--- config.mk ---
export PLATFORM = ihp-sg13g2
export DESIGN_NAME = load_store_unit
export DESIGN_NICKNAME = d
export VERILOG_FILES = /design/src/rtl/load_store_unit.sv
export SDC_FILE = /design/constraint.sdc
export NUM_CORES = 1
export LEC_CHECK = 0
export ABC_AREA = 1
export BUFFER_PORTS_ARGS = -buffer_cell sg13g2_buf_2
export CAP_MARGIN = 5
export CORE_MARGIN = 24
export CORE_UTILIZATION = 58
export CTS_CLUSTER_DIAMETER = 80
export DETAILED_ROUTE_END_ITERATION = 8
export PLACE_DENSITY_LB_ADDON = 0.05
export SYNTH_ARGS = -nofsm -noshare
export SYNTH_HDL_FRONTEND = slang
export SYNTH_SLANG_ARGS = --single-unit
--- constraint.sdc ---
create_clock -name clk -period 3.6 [get_ports clk]
set_clock_uncertainty 0.05 [all_clocks]
set_input_delay 0.72 -clock clk [delete_from_list [all_inputs] [get_ports clk]]
set_output_delay 0.72 -clock clk [all_outputs]
set_load 0.03 [all_outputs]
--- src/rtl/load_store_unit.sv ---
// Load/store unit: one outstanding 64-bit memory access with byte-lane steering and load extension.
// Optional macro LSU_MISALIGN_TRAP_EN: misaligned requests complete with an error instead of accessing memory.
module load_store_unit (
    input  logic        clk,
    input  logic        reset,
    input  logic        req_valid,
    output logic        req_ready,
    input  logic        MemRead,
    input  logic        MemWrite,
    input  logic [2:0]  funct3,
    input  logic [63:0] ALUResult,
    input  logic [63:0] ReadData2,
    output logic        resp_valid,
    output logic [63:0] ReadData,
    output logic        misaligned,
    output logic        mem_req,
    input  logic        mem_gnt,
    output logic        mem_we,
    output logic [63:0] mem_addr,
    output logic [63:0] mem_wdata,
    output logic [7:0]  mem_wstrb,
    input  logic        mem_rvalid,
    input  logic [63:0] mem_rdata
);

    typedef enum logic [1:0] {IDLE, REQ, WAIT, RESP} state_t;

    typedef struct packed {
        logic       store;
        logic [2:0] funct3;
        logic [2:0] lane;
    } op_t;

    state_t      state;
    op_t         op;
    logic [7:0]  strb_base;
    logic [63:0] shifted;
    logic [63:0] load_val;

    always_comb begin
        strb_base = 8'h01;
        case (funct3[1:0])
            2'd0: strb_base = 8'h01;
            2'd1: strb_base = 8'h03;
            2'd2: strb_base = 8'h0F;
            2'd3: strb_base = 8'hFF;
            default: strb_base = 8'h01;
        endcase
    end

`ifdef LSU_MISALIGN_TRAP_EN
    logic mis_in;
    logic mis_q;

    always_comb begin
        mis_in = 1'b0;
        case (funct3[1:0])
            2'd0: mis_in = 1'b0;
            2'd1: mis_in = ALUResult[0];
            2'd2: mis_in = |ALUResult[1:0];
            2'd3: mis_in = |ALUResult[2:0];
            default: mis_in = 1'b0;
        endcase
        if (funct3 == 3'b111)
            mis_in = 1'b1;
    end

    assign misaligned = mis_q;
`else
    assign misaligned = 1'b0;
`endif

    // Bring the addressed lane down to bit 0, then narrow and extend.
    always_comb begin
        shifted  = mem_rdata >> {op.lane, 3'b000};
        load_val = shifted;
        case (op.funct3)
            3'b000: load_val = {{56{shifted[7]}},  shifted[7:0]};
            3'b001: load_val = {{48{shifted[15]}}, shifted[15:0]};
            3'b010: load_val = {{32{shifted[31]}}, shifted[31:0]};
            3'b100: load_val = {56'd0, shifted[7:0]};
            3'b101: load_val = {48'd0, shifted[15:0]};
            3'b110: load_val = {32'd0, shifted[31:0]};
            default: load_val = shifted;
        endcase
    end

    always_ff @(posedge clk or negedge reset) begin
        if (!reset) begin
            state      <= IDLE;
            op         <= '0;
            req_ready  <= 1'b0;
            resp_valid <= 1'b0;
            ReadData   <= '0;
            mem_req    <= 1'b0;
            mem_we     <= 1'b0;
            mem_addr   <= '0;
            mem_wdata  <= '0;
            mem_wstrb  <= '0;
`ifdef LSU_MISALIGN_TRAP_EN
            mis_q      <= 1'b0;
`endif
        end else begin
            case (state)
                IDLE: begin
                    req_ready <= 1'b1;
                    if (req_valid && req_ready) begin
                        req_ready <= 1'b0;
                        op        <= {MemWrite, funct3, ALUResult[2:0]};
                        if (!MemRead && !MemWrite) begin
                            state      <= RESP;
                            resp_valid <= 1'b1;
                        end
`ifdef LSU_MISALIGN_TRAP_EN
                        else if (mis_in) begin
                            state      <= RESP;
                            resp_valid <= 1'b1;
                            mis_q      <= 1'b1;
                        end
`endif
                        else begin
                            // Lanes pushed past byte 7 fall off the top of the shift.
                            state     <= REQ;
                            mem_req   <= 1'b1;
                            mem_we    <= MemWrite;
                            mem_addr  <= {ALUResult[63:3], 3'b000};
                            mem_wdata <= MemWrite ? (ReadData2 << {ALUResult[2:0], 3'b000}) : '0;
                            mem_wstrb <= MemWrite ? (strb_base << ALUResult[2:0]) : '0;
                        end
                    end
                end
                REQ: begin
                    if (mem_gnt) begin
                        mem_req <= 1'b0;
                        if (op.store) begin
                            state      <= RESP;
                            resp_valid <= 1'b1;
                        end else begin
                            state <= WAIT;
                        end
                    end
                end
                WAIT: begin
                    if (mem_rvalid) begin
                        ReadData   <= load_val;
                        resp_valid <= 1'b1;
                        state      <= RESP;
                    end
                end
                RESP: begin
                    resp_valid <= 1'b0;
                    req_ready  <= 1'b1;
                    state      <= IDLE;
`ifdef LSU_MISALIGN_TRAP_EN
                    mis_q      <= 1'b0;
`endif
                end
                default: state <= IDLE;
            endcase
        end
    end

endmodule

==> results.md, run 1 <==
* Total chip power at 12.2 mW
* Number of max-cap violations at 0
* Global placement routability congestion at 0.634
* CTS Buf Count at 38
* Ant. Diodes at 0
* Fin. Hold Viols at 0
* Max-fanout violation count at 0
* Synthesis-stage register bit count at 210
* Antenna-violating nets left at 0
* Slew headroom at 87.6%
* Initial Util at 59.0%
* DRC errors left at 0
* Critical path required time at 3720 ps
* Most used cell, CP: buf_1
* Peak VDD IR at 8.87 mV
* Clk pin slew, worst setup/hold paths at 30 ps
* Initial drt markers at 963
* WL/cell at 31.9 µm
* Worst-Margin Slew at 312 ps
* IO buf count at 402
* Mapped Cells at 1484
* Final setup vio count at 0
* CP Capture Type: register
* Overall global routing resource usage at 13.7%
* Buffer and inverter count on the worst path at 7
* Slowest cell on crit path: mux2_1
* CTS tree: done
* Crit path cell chain: buf_2 -> buf_1 -> buf_1 -> buf_1 -> buf_1 -> buf_1 -> buf_1 -> mux2_1 -> nor2_1 -> nor2_1 -> a21oi_1 -> a21oi_1
* Die Width at 244 µm
* Max clock buf depth at 3
* Top_reg_cell synth: dfrbpq_1
* Core footprint at 37800 µm²
* Yosys warns at 1
* Max frequency at 0.438 GHz
* Critical path's top delay family: buffers and inverters
* Min-Delay Path Class: register to register
* Reg2reg setup slack at 1400 ps
* Setup repair bufs after CTS at 0
* Crit Path Max Fanout at 8
* Chip height at 244 µm
* Root buf cell: buf_8
* Drt total wl at 63700 µm
* Io pins at 407
* Initial antenna violation count at 0
* PD cells at 438 nW/µm²
* Synth cell types at 30
* Min Tclk post-route at 2280 ps
* Die area at 59600 µm²
* Sink Count at 210
* CTS Hold Bufs at 0
* Largest net degree at the start of global routing at 9
* GRT overflow at 0
* Worst Path Arrival at 2400 ps
* Pre-antenna DRT Iters at 5
* Max Slew Vio Count at 0
* Mapped Area at 22300 µm²
* Part of the cycle the worst path needs at 63.4%
* Mean Syn Cell Area at 15.0 µm²
* Startpoint types: input port
* N_taps at 0
* Worst-skew pair later-pin latency at 290 ps
* Vias in the first global route at 12500
* DP Wirelength at 53300 µm
* Vias per cell at 6.20
* Vias at 12400
* FP Rows at 51
* Leak Pwr at 818 nW
* Synthesis-to-finish area growth at 24.7%
* Status: completed
* Unrepaired setup endpoints after global routing: no
* Share of cells above drive strength 1 at 26.6%
* Critical setup path kind: input port to register
* First-pass GRT wire length at 92200 µm
* Post-CTS sizing at 0
* Layout Nets at 2194
* Sequential share of the synthesized area at 46.2%
* Max incr delay on CP at 230 ps
* CTS H-Tree Depth at 3
* Setup TNS at 0 ps
[kinds of logic (layout without fill, tap and decap cells)]
| family | after synthesis | count (layout) | share of synthesized area (%) |
|---|---|---|---|
| buf+inv | 253 | 765 | 9.31 |
| other cells | 1 | 4 | 0.0326 |
| simple gates | 570 | 570 | 22.6 |
| compound gates | 375 | 375 | 15.8 |
| flops | 210 | 210 | 46.2 |
| mux | 75 | 75 | 6.11 |
[report_power, final]
part | total [mW] | internal [mW] | switching (mW)
logic | 4.68 | 1.73 | 2.96
registers | 5.12 | 4.69 | 0.431
clock network | 2.36 | 1.61 | 0.744
[per-stage QoR]
| step | utilization [%] | instances | cell area (µm²) | hold WS (ps) | setup slack, ps |
|---|---|---|---|---|---|
| 2_1_floorplan | - | 1487 | 22300 | 241 | 2040 |
| 3_3_place_gp | 68.7 | 1952 | 26000 | 228 | 1160 |
| 3_5_place_dp | 68.7 | 1952 | 26000 | 233 | 1090 |
| 4_1_cts | 73.6 | 1999 | 27800 | 241 | 1390 |
| 5_1_grt | 73.6 | 1999 | 27800 | 256 | 1220 |
| 6_report | 73.6 | 1999 | 27800 | 238 | 1320 |
[placed cells by master, fill, tap and decap left out, types with 4 or more instances in the layout]
master	count
buf_16	35
inv_1	133
buf_8	10
nor2_1	48
inv_2	5
nand2_1	245
nor2b_2	30
nand2b_1	78
a22oi_1	36
dfrbpq_1	210
tielo	4
a21oi_1	137
a21o_1	11
nand3_1	72
o21ai_1	190
mux2_1	75
nor3_2	35
nor2b_1	26
buf_1	177
buf_2	403
nand2_2	7
nor3_1	16
and3_1	6
[sequential cells by signal, indices dropped and copies added (netlist names)]
register    flops
mem_req         1
resp_valid      1
req_ready       1
ReadData       64
op              7
mem_wstrb       8
mem_we          1
mem_wdata      64
state           2
mem_addr       61
[tightest hold or removal path: stages (launching register included)]
cell	delay [ps]
dfrbpq_1	170
nand2_1	40
o21ai_1	40
[worst paths after layout]
kind | startpoint | to | cells past startpoint
setup reg to reg | op[0] | ReadData[0] | 14
max in group asynchronous | reset | ReadData[45] | 5
hold reg to reg | ReadData[0] | ReadData[0] | 2
min in group asynchronous | reset | mem_addr[61] | 1
hold / removal | ReadData[0] | ReadData[0] | 2
setup / recovery | ALUResult[0] | mem_wdata[40] | 12
[layout make-up]
| class | instances | area [µm²] |
|---|---|---|
| Tie cell | 4 | 29.0 |
| Timing Repair Buffer | 580 | 4940 |
| Clock inverter | 2 | 10.9 |
| Multi-Input combinational cell | 1020 | 9920 |
| Inverter | 138 | 778 |
| Sequential cell | 210 | 10300 |
| Fill cell | 1787 | 9970 |
| Clock buffer | 45 | 1820 |
[cells in the mapped netlist, types with 3 or more instances]
master    instances  share of area, %
a21o_1           11              0.63
a21oi_1         137               5.6
a22oi_1          36               1.8
and2_1            3              0.12
and3_1            6              0.34
buf_1            49               1.6
buf_16            3              0.61
buf_2            35               1.4
buf_4            19               1.2
buf_8             9              0.95
dfrbpq_1        210                46
inv_1           131               3.2
inv_2             5              0.16
mux2_1           75               6.1
nand2_1         245               8.0
nand2_2           7              0.34
nand2b_1         78               3.2
nand3_1          72               2.9
nor2_1           48               1.6
nor2_2            3              0.15
nor2b_1          26               1.1
nor2b_2          30               1.7
nor3_1           16              0.65
nor3_2           35               2.6
o21ai_1         190               7.7
[routing by layer]
metal	vias to the layer above	routed length, µm	track usage (%)
Metal4	6	4160	0.904
Metal1	6086	-	-
Metal2	5720	30400	32.6
Metal3	572	29100	22.3
Metal5	-	19	0
No activity file was read; power rests on OpenSTA's default activity.
==> run 2, diff against run 1 <==
--- a/config.mk
+++ b/config.mk
@@ -9,7 +9,7 @@
 export BUFFER_PORTS_ARGS = -buffer_cell sg13g2_buf_2
 export CAP_MARGIN = 5
 export CORE_MARGIN = 24
-export CORE_UTILIZATION = 58
+export CORE_UTILIZATION = 54
 export CTS_CLUSTER_DIAMETER = 80
 export DETAILED_ROUTE_END_ITERATION = 8
 export PLACE_DENSITY_LB_ADDON = 0.05
==> constraint.sdc (replaced) <==
create_clock -name clk -period 2.1 [get_ports clk]
set_clock_uncertainty 0.05 [all_clocks]
set_input_delay 0.42 -clock clk [delete_from_list [all_inputs] [get_ports clk]]
set_output_delay 0.42 -clock clk [all_outputs]
set_load 0.03 [all_outputs]
==> results.md, run 2 (synthesis results as in run 1) <==
* Unrepaired setup endpoints after global routing: no
* Synthesis-to-finish area growth at 23.8%
* Cells on Worst Hold Path at 3 (+1)
* WL Metal2 at 31500 µm (+3.8%)
* Core footprint at 40700 µm² (+7.7%)
* WL/cell at 32.1 µm (+0.90%)
* Slew headroom at 85.1% (-2.5 points)
* CTS Buf Count at 33 (-13%)
* Chip height at 251 µm (+2.9%)
* CTS tree: done
* Max-fanout violation count at 0 (unchanged)
* First-pass GRT wire length at 92200 µm (about the same)
* CTS Hold Bufs at 0 (unchanged)
* Max clock buf depth at 3 (unchanged)
* Initial antenna violation count at 0 (unchanged)
* Leak Pwr at 992 nW (+21%)
* Setup crit start: op[0]
* Vias at 12200 (-1.1%)
* Worst-Margin Slew at 374 ps (+62.4 ps)
* IO buf count at 402 (unchanged)
* Peak VDD IR at 14.4 mV (+62%)
* Overall global routing resource usage at 13.0% (-0.66 points)
* CTS H-Tree Depth at 2 (-1)
* Startpoint types: register
* Min Tclk post-route at 1800 ps
* Commonest non-fill, non-tap cell in the layout: buf_2
* Final Util at 67.8% (-5.8 points)
* Max frequency at 0.556 GHz
* WL Metal3 at 29900 µm (+2.8%)
* FF-to-FF End: ReadData[2]
* Final setup vio count at 0 (unchanged)
* Sink Count at 210 (unchanged)
* Metal4 wire length at 2990 µm (-28%)
* DRC errors left at 0 (unchanged)
* Vias per cell at 6.10 (-1.5%)
* Global placement routability congestion at 0.619 (-2.4%)
* Pre-antenna DRT Iters at 4 (-1)
* FILL cells at 2077 (+16%)
* Vias in the first global route at 12300 (-1.6%)
* Critical path required time at 2220 ps (-1500 ps)
* Ant. Diodes at 0 (unchanged)
* Share of cells above drive strength 1 at 26.7% (+0.16 points)
* Die Width at 251 µm (+2.9%)
* Commonest non-fill, non-tap cells in the layout: buf_2, nand2_1, dfrbpq_1
* Io pins at 407 (unchanged)
* Antenna-violating nets left at 0 (unchanged)
* Drt total wl at 64500 µm (+1.3%)
* Max Slew Vio Count at 0 (unchanged)
* PD cells at 734 nW/µm² (+68%)
* Fin. Hold Viols at 0 (unchanged)
* Post-CTS sizing at 0 (unchanged)
* Status: completed
* Die area at 63100 µm² (+5.9%)
* Critical setup path kind: register to register
* Reg2reg setup slack at 300 ps (-1100 ps)
* Crit Path Max Fanout at 8 (unchanged)
* Clk pin slew, worst setup/hold paths at 30 ps (about the same)
* DP Wirelength at 54400 µm (+2.0%)
* Part of the cycle the worst path needs at 85.6%
* Reg-to-reg startpoint: op[0]
* Worst-skew pair later-pin latency at 300 ps (about the same)
* Initial drt markers at 894 (-7.2%)
* Setup repair bufs after CTS at 0 (unchanged)
* Final instance area at 27600 µm² (-0.70%)
* Crit path to: ReadData[2]
* Biggest regs: ReadData: 64 flops, mem_wdata: 64 flops, mem_addr: 61 flops
* FP Rows at 53 (+3.9%)
* Number of max-cap violations at 0 (unchanged)
* Initial Util at 54.8% (-4.2 points)
* Worst Path Arrival at 1920 ps (-480 ps)
* CP Capture Type: register
* Placed cell areas at 26100 µm² (+0.64%)
* Root buf cell: buf_8
* Setup TNS at 0 ps (unchanged)
* Layout Nets at 2205 (+0.50%)
* GRT overflow at 0 (unchanged)
* Largest net degree at the start of global routing at 9 (unchanged)
* Min-Delay Path Class: input port to register
* Depth of the worst register-to-register path at 11 (-3)
* N_taps at 0 (unchanged)
-- run 2: report_power, final --
group	internal, mW	switching [mW]
combinational	2.99	5.11
clock	2.21	1.18
sequential	8.04	0.724
total	13.2	7.02
-- run 2: how the worst min path moves through the flow --
stage / from / endpoint / slack (ps)
after floorplan: op[6] / op[6] / 240
after global placement: mem_wdata[47] / mem_wdata[47] / 230
after detailed placement: mem_wdata[7] / mem_wdata[7] / 240
after CTS: funct3[2] / op[5] / 210
after global routing: funct3[2] / op[5] / 210
final: funct3[2] / op[5] / 230
-- run 2: final cells by class --
| type | count | area, µm² | area share (%) |
|---|---|---|---|
| Clock buffer | 36 | 1460 | 5.29 |
| Clock inverter | 2 | 16.3 | 0.0592 |
| Sequential cell | 210 | 10300 | 37.3 |
| Tie cell | 4 | 29.0 | 0.105 |
| Inverter | 138 | 778 | 2.82 |
| Timing Repair Buffer | 596 | 5110 | 18.5 |
| Multi-Input combinational cell | 1020 | 9920 | 35.9 |
-- run 2: per-layer routing --
layer   GRT usage [%]  part of all wire (%)  vias up
Metal1              -                     -     6120
Metal2           31.4                    49     5702
Metal3           21.5                    46      416
Metal4          0.264                   4.6        5
Metal5              0                 0.037        -
-- run 2: worst max-delay path: stages (launching register included) --
cell      delay [ps]
dfrbpq_1         270
buf_1            200
buf_2            150
buf_1            160
buf_1            180
buf_1            190
nor2_1            90
a21oi_1           70
nand2_1           60
a21oi_1           80
a21oi_1           50
o21ai_1          100
-- run 2: per-stage QoR --
step	instances	power [mW]	setup slack, ps	hold slack [ps]
after global routing	2006	21.2	174	210
after detailed placement	1968	16.9	357	235
final	2006	20.3	302	231
after global placement	1968	16.8	404	228
after CTS	2006	20.3	359	207
after floorplan	1487	14.1	835	241
==> run 3, diff against run 2 <==
--- a/config.mk
+++ b/config.mk
@@ -9,7 +9,7 @@
 export BUFFER_PORTS_ARGS = -buffer_cell sg13g2_buf_2
 export CAP_MARGIN = 5
 export CORE_MARGIN = 24
-export CORE_UTILIZATION = 54
+export CORE_UTILIZATION = 25
 export CTS_CLUSTER_DIAMETER = 80
 export DETAILED_ROUTE_END_ITERATION = 8
 export PLACE_DENSITY_LB_ADDON = 0.05
==> constraint.sdc (replaced) <==
create_clock -name clk -period 1.7 [get_ports clk]
set_clock_uncertainty 0.05 [all_clocks]
set_input_delay 0.34 -clock clk [delete_from_list [all_inputs] [get_ports clk]]
set_output_delay 0.34 -clock clk [all_outputs]
set_load 0.03 [all_outputs]
==> results.md, run 3 (synthesis results as in run 1) <==
* Ant. Diodes at 0 (unchanged)
* Depth of the worst register-to-register path at 8 (-3)
* Sw frac at 34.3% (-0.32 points)
* Buffer and inverter count on the worst path at 4 (-1)
* Max clock buf depth at 3 (unchanged)
* GRT overflow at 0 (unchanged)
* Reg-to-reg startpoint: state[0]
* Root buf cell: buf_16
* Placed cell areas at 26900 µm² (+2.8%)
* Leak Pwr at 3840 nW (+290%)
* DP Wirelength at 67000 µm (+23%)
* Layout Nets at 2260 (+2.5%)
* IO buf count at 402 (unchanged)
* Switching power at 9.20 mW (+31%)
* Critical setup path kind: register to register
* Overall global routing resource usage at 8.32% (-4.7 points)
* Reg2reg setup slack at 130 ps (-170 ps)
* Clk pin slew, worst setup/hold paths at 20 ps (about the same)
* First-pass GRT wire length at 110000 µm (+19%)
* Fin. Hold Viols at 0 (unchanged)
* Io pins at 407 (unchanged)
* Max Slew Vio Count at 0 (unchanged)
* Pre-antenna DRT Iters at 4 (unchanged)
* Inst Count DP at 2017 (+2.5%)
* Biggest regs: ReadData: 64 flops, mem_wdata: 64 flops, mem_addr: 61 flops
* Clk network pwr share at 20.1% (+3.4 points)
* Worst Path Arrival at 1670 ps (-250 ps)
* Initial Util at 25.3% (-29 points)
* Vias per cell at 5.74 (-5.9%)
* CP Capture Type: register
* Commonest non-fill, non-tap cell in the layout: buf_2
* Share of power burned in registers at 40.6% (-2.7 points)
* Setup crit start: state[0]
* Hold Path Origin: funct3[2]
* Die Width at 347 µm (+38%)
* Min-Delay Path Class: input port to register
* FILL cells at 6020 (+190%)
* Logic pwr share at 39.3% (-0.7 points)
* CTS Buf Count at 39 (+18%)
* N_taps at 0 (unchanged)
* Synthesis-to-finish area growth at 29.5%
* Share of cells above drive strength 1 at 28.3% (+1.6 points)
* Max-fanout violation count at 0 (unchanged)
* Worst-Margin Slew at 297 ps (-77.8 ps)
* Vias at 11900 (-2.9%)
* Slew headroom at 88.2% (+3.1 points)
* Final setup vio count at 0 (unchanged)
* Final instance area at 28900 µm² (+4.6%)
* Critical path required time at 1790 ps (-430 ps)
* Global placement routability congestion at 0.582 (-6.0%)
* Critical path's top delay family: buffers and inverters
* Number of max-cap violations at 0 (unchanged)
* Setup TNS at 0 ps (unchanged)
* Antenna-violating nets left at 0 (unchanged)
* Vias in the first global route at 13200 (+6.8%)
* Max frequency at 0.636 GHz (+14%)
* Part of the cycle the worst path needs at 92.5% (+6.9 points)
* Slowest cell on crit path: dfrbpq_1
* Chip height at 347 µm (+38%)
* FP Rows at 78 (+47%)
* Startpoint types: register
* Most used cell, CP: buf_8
* Min Tclk post-route at 1570 ps (-225 ps)
* Hold path endpoint: op[5]
* Peak VDD IR at 7.74 mV (-46%)
* Max incr delay on CP at 250 ps (-20 ps)
* Drt total wl at 78100 µm (+21%)
* Internal Pwr Total at 17.6 mW (+33%)
* Largest net degree at the start of global routing at 9 (unchanged)
* WL/cell at 37.7 µm (+17%)
* Commonest non-fill, non-tap cells in the layout: buf_2, nand2_1, dfrbpq_1
* DRC errors left at 0 (unchanged)
* Cells on Worst Hold Path at 3 (unchanged)
* Status: completed
* Crit path cell chain: nor2_2 -> nand2_1 -> nor2_2 -> buf_8 -> buf_8 -> buf_8 -> buf_1 -> mux2_1
* Sink Count at 210 (unchanged)
* CTS H-Tree Depth at 3 (+1)
* CTS tree: done
* Crit Path Max Fanout at 8 (unchanged)
* PD cells at 929 nW/µm² (+27%)
* Unrepaired setup endpoints after global routing: no
* Worst-skew pair later-pin latency at 260 ps (-40 ps)
* Initial drt markers at 670 (-25%)
* Die area at 120000 µm² (+90%)
* FF-to-FF End: mem_addr[62]
* Initial antenna violation count at 0 (unchanged)
* Core footprint at 88000 µm² (+120%)
* Finished Layout Cells at 2069 (+3.1%)
==> run 3: area by class of cell <==
cell class	count	area (µm²)	area share, %
multi-input combinational	1020	9920	34.4
sequential	210	10300	35.6
clock buffer	44	1930	6.69
inverter	138	778	2.70
clock inverter	8	67.1	0.233
tie	4	29.0	0.101
timing repair buffer	645	5850	20.3
==> run 3: repair_timing <==
item | in CTS | in global routing
setup buffers | 0 | 0
hold buffers | 0 | 0
endpoints found under the setup margin | 0 | 5
gates resized for setup | 0 | 3
==> run 3: stage by stage <==
step / power [mW] / utilization (%) / hold slack (ps) / setup WS, ps
global route: 28.3 / 32.8 / 143 / 18.6
finish: 26.8 / 32.8 / 198 / 127
CTS: 27.1 / 32.8 / 142 / 88.4
global placement: 21.7 / 30.5 / 233 / 91.7
floorplan: 17.4 / - / 241 / 515
detailed placement: 21.6 / 30.5 / 231 / -35.2
==> run 3: worst reg2reg max path, delay by kind of cell (launching register included) <==
| family | cells | stage delay [ps] |
|---|---|---|
| flops | 1 | 250 |
| mux | 1 | 210 |
| simple gates | 3 | 440 |
| buf+inv | 4 | 510 |
==> run 3: how the worst max path moves through the flow <==
| stage | end | cells past startpoint |
|---|---|---|
| after detailed placement | mem_addr[31] | 10 |
| final | mem_addr[62] | 8 |
| after floorplan | mem_wdata[58] | 7 |
| after global placement | op[2] | 8 |
| after CTS | ReadData[19] | 10 |
| after global routing | ReadData[18] | 7 |
==> run 3: power groups by stage <==
| stage | Clock (mW) | Sequential [mW] | Combinational [mW] |
|---|---|---|---|
| after global placement | 0 | 11.0 | 10.7 |
| after global routing | 5.69 | 11.1 | 11.5 |
| after floorplan | 0 | 12.6 | 4.79 |
| final | 5.40 | 10.9 | 10.5 |
| after detailed placement | 0 | 10.9 | 10.7 |
| after CTS | 5.49 | 10.9 | 10.7 |
==> run 3: metal layers <==
layer | vias up | routed length [µm] | GRT usage (%)
Metal1 | 6226 | - | -
Metal2 | 5531 | 39000 | 19.0
Metal3 | 129 | 37900 | 14.5
Metal4 | 0 | 1140 | 0.101
Metal5 | - | 0 | 0
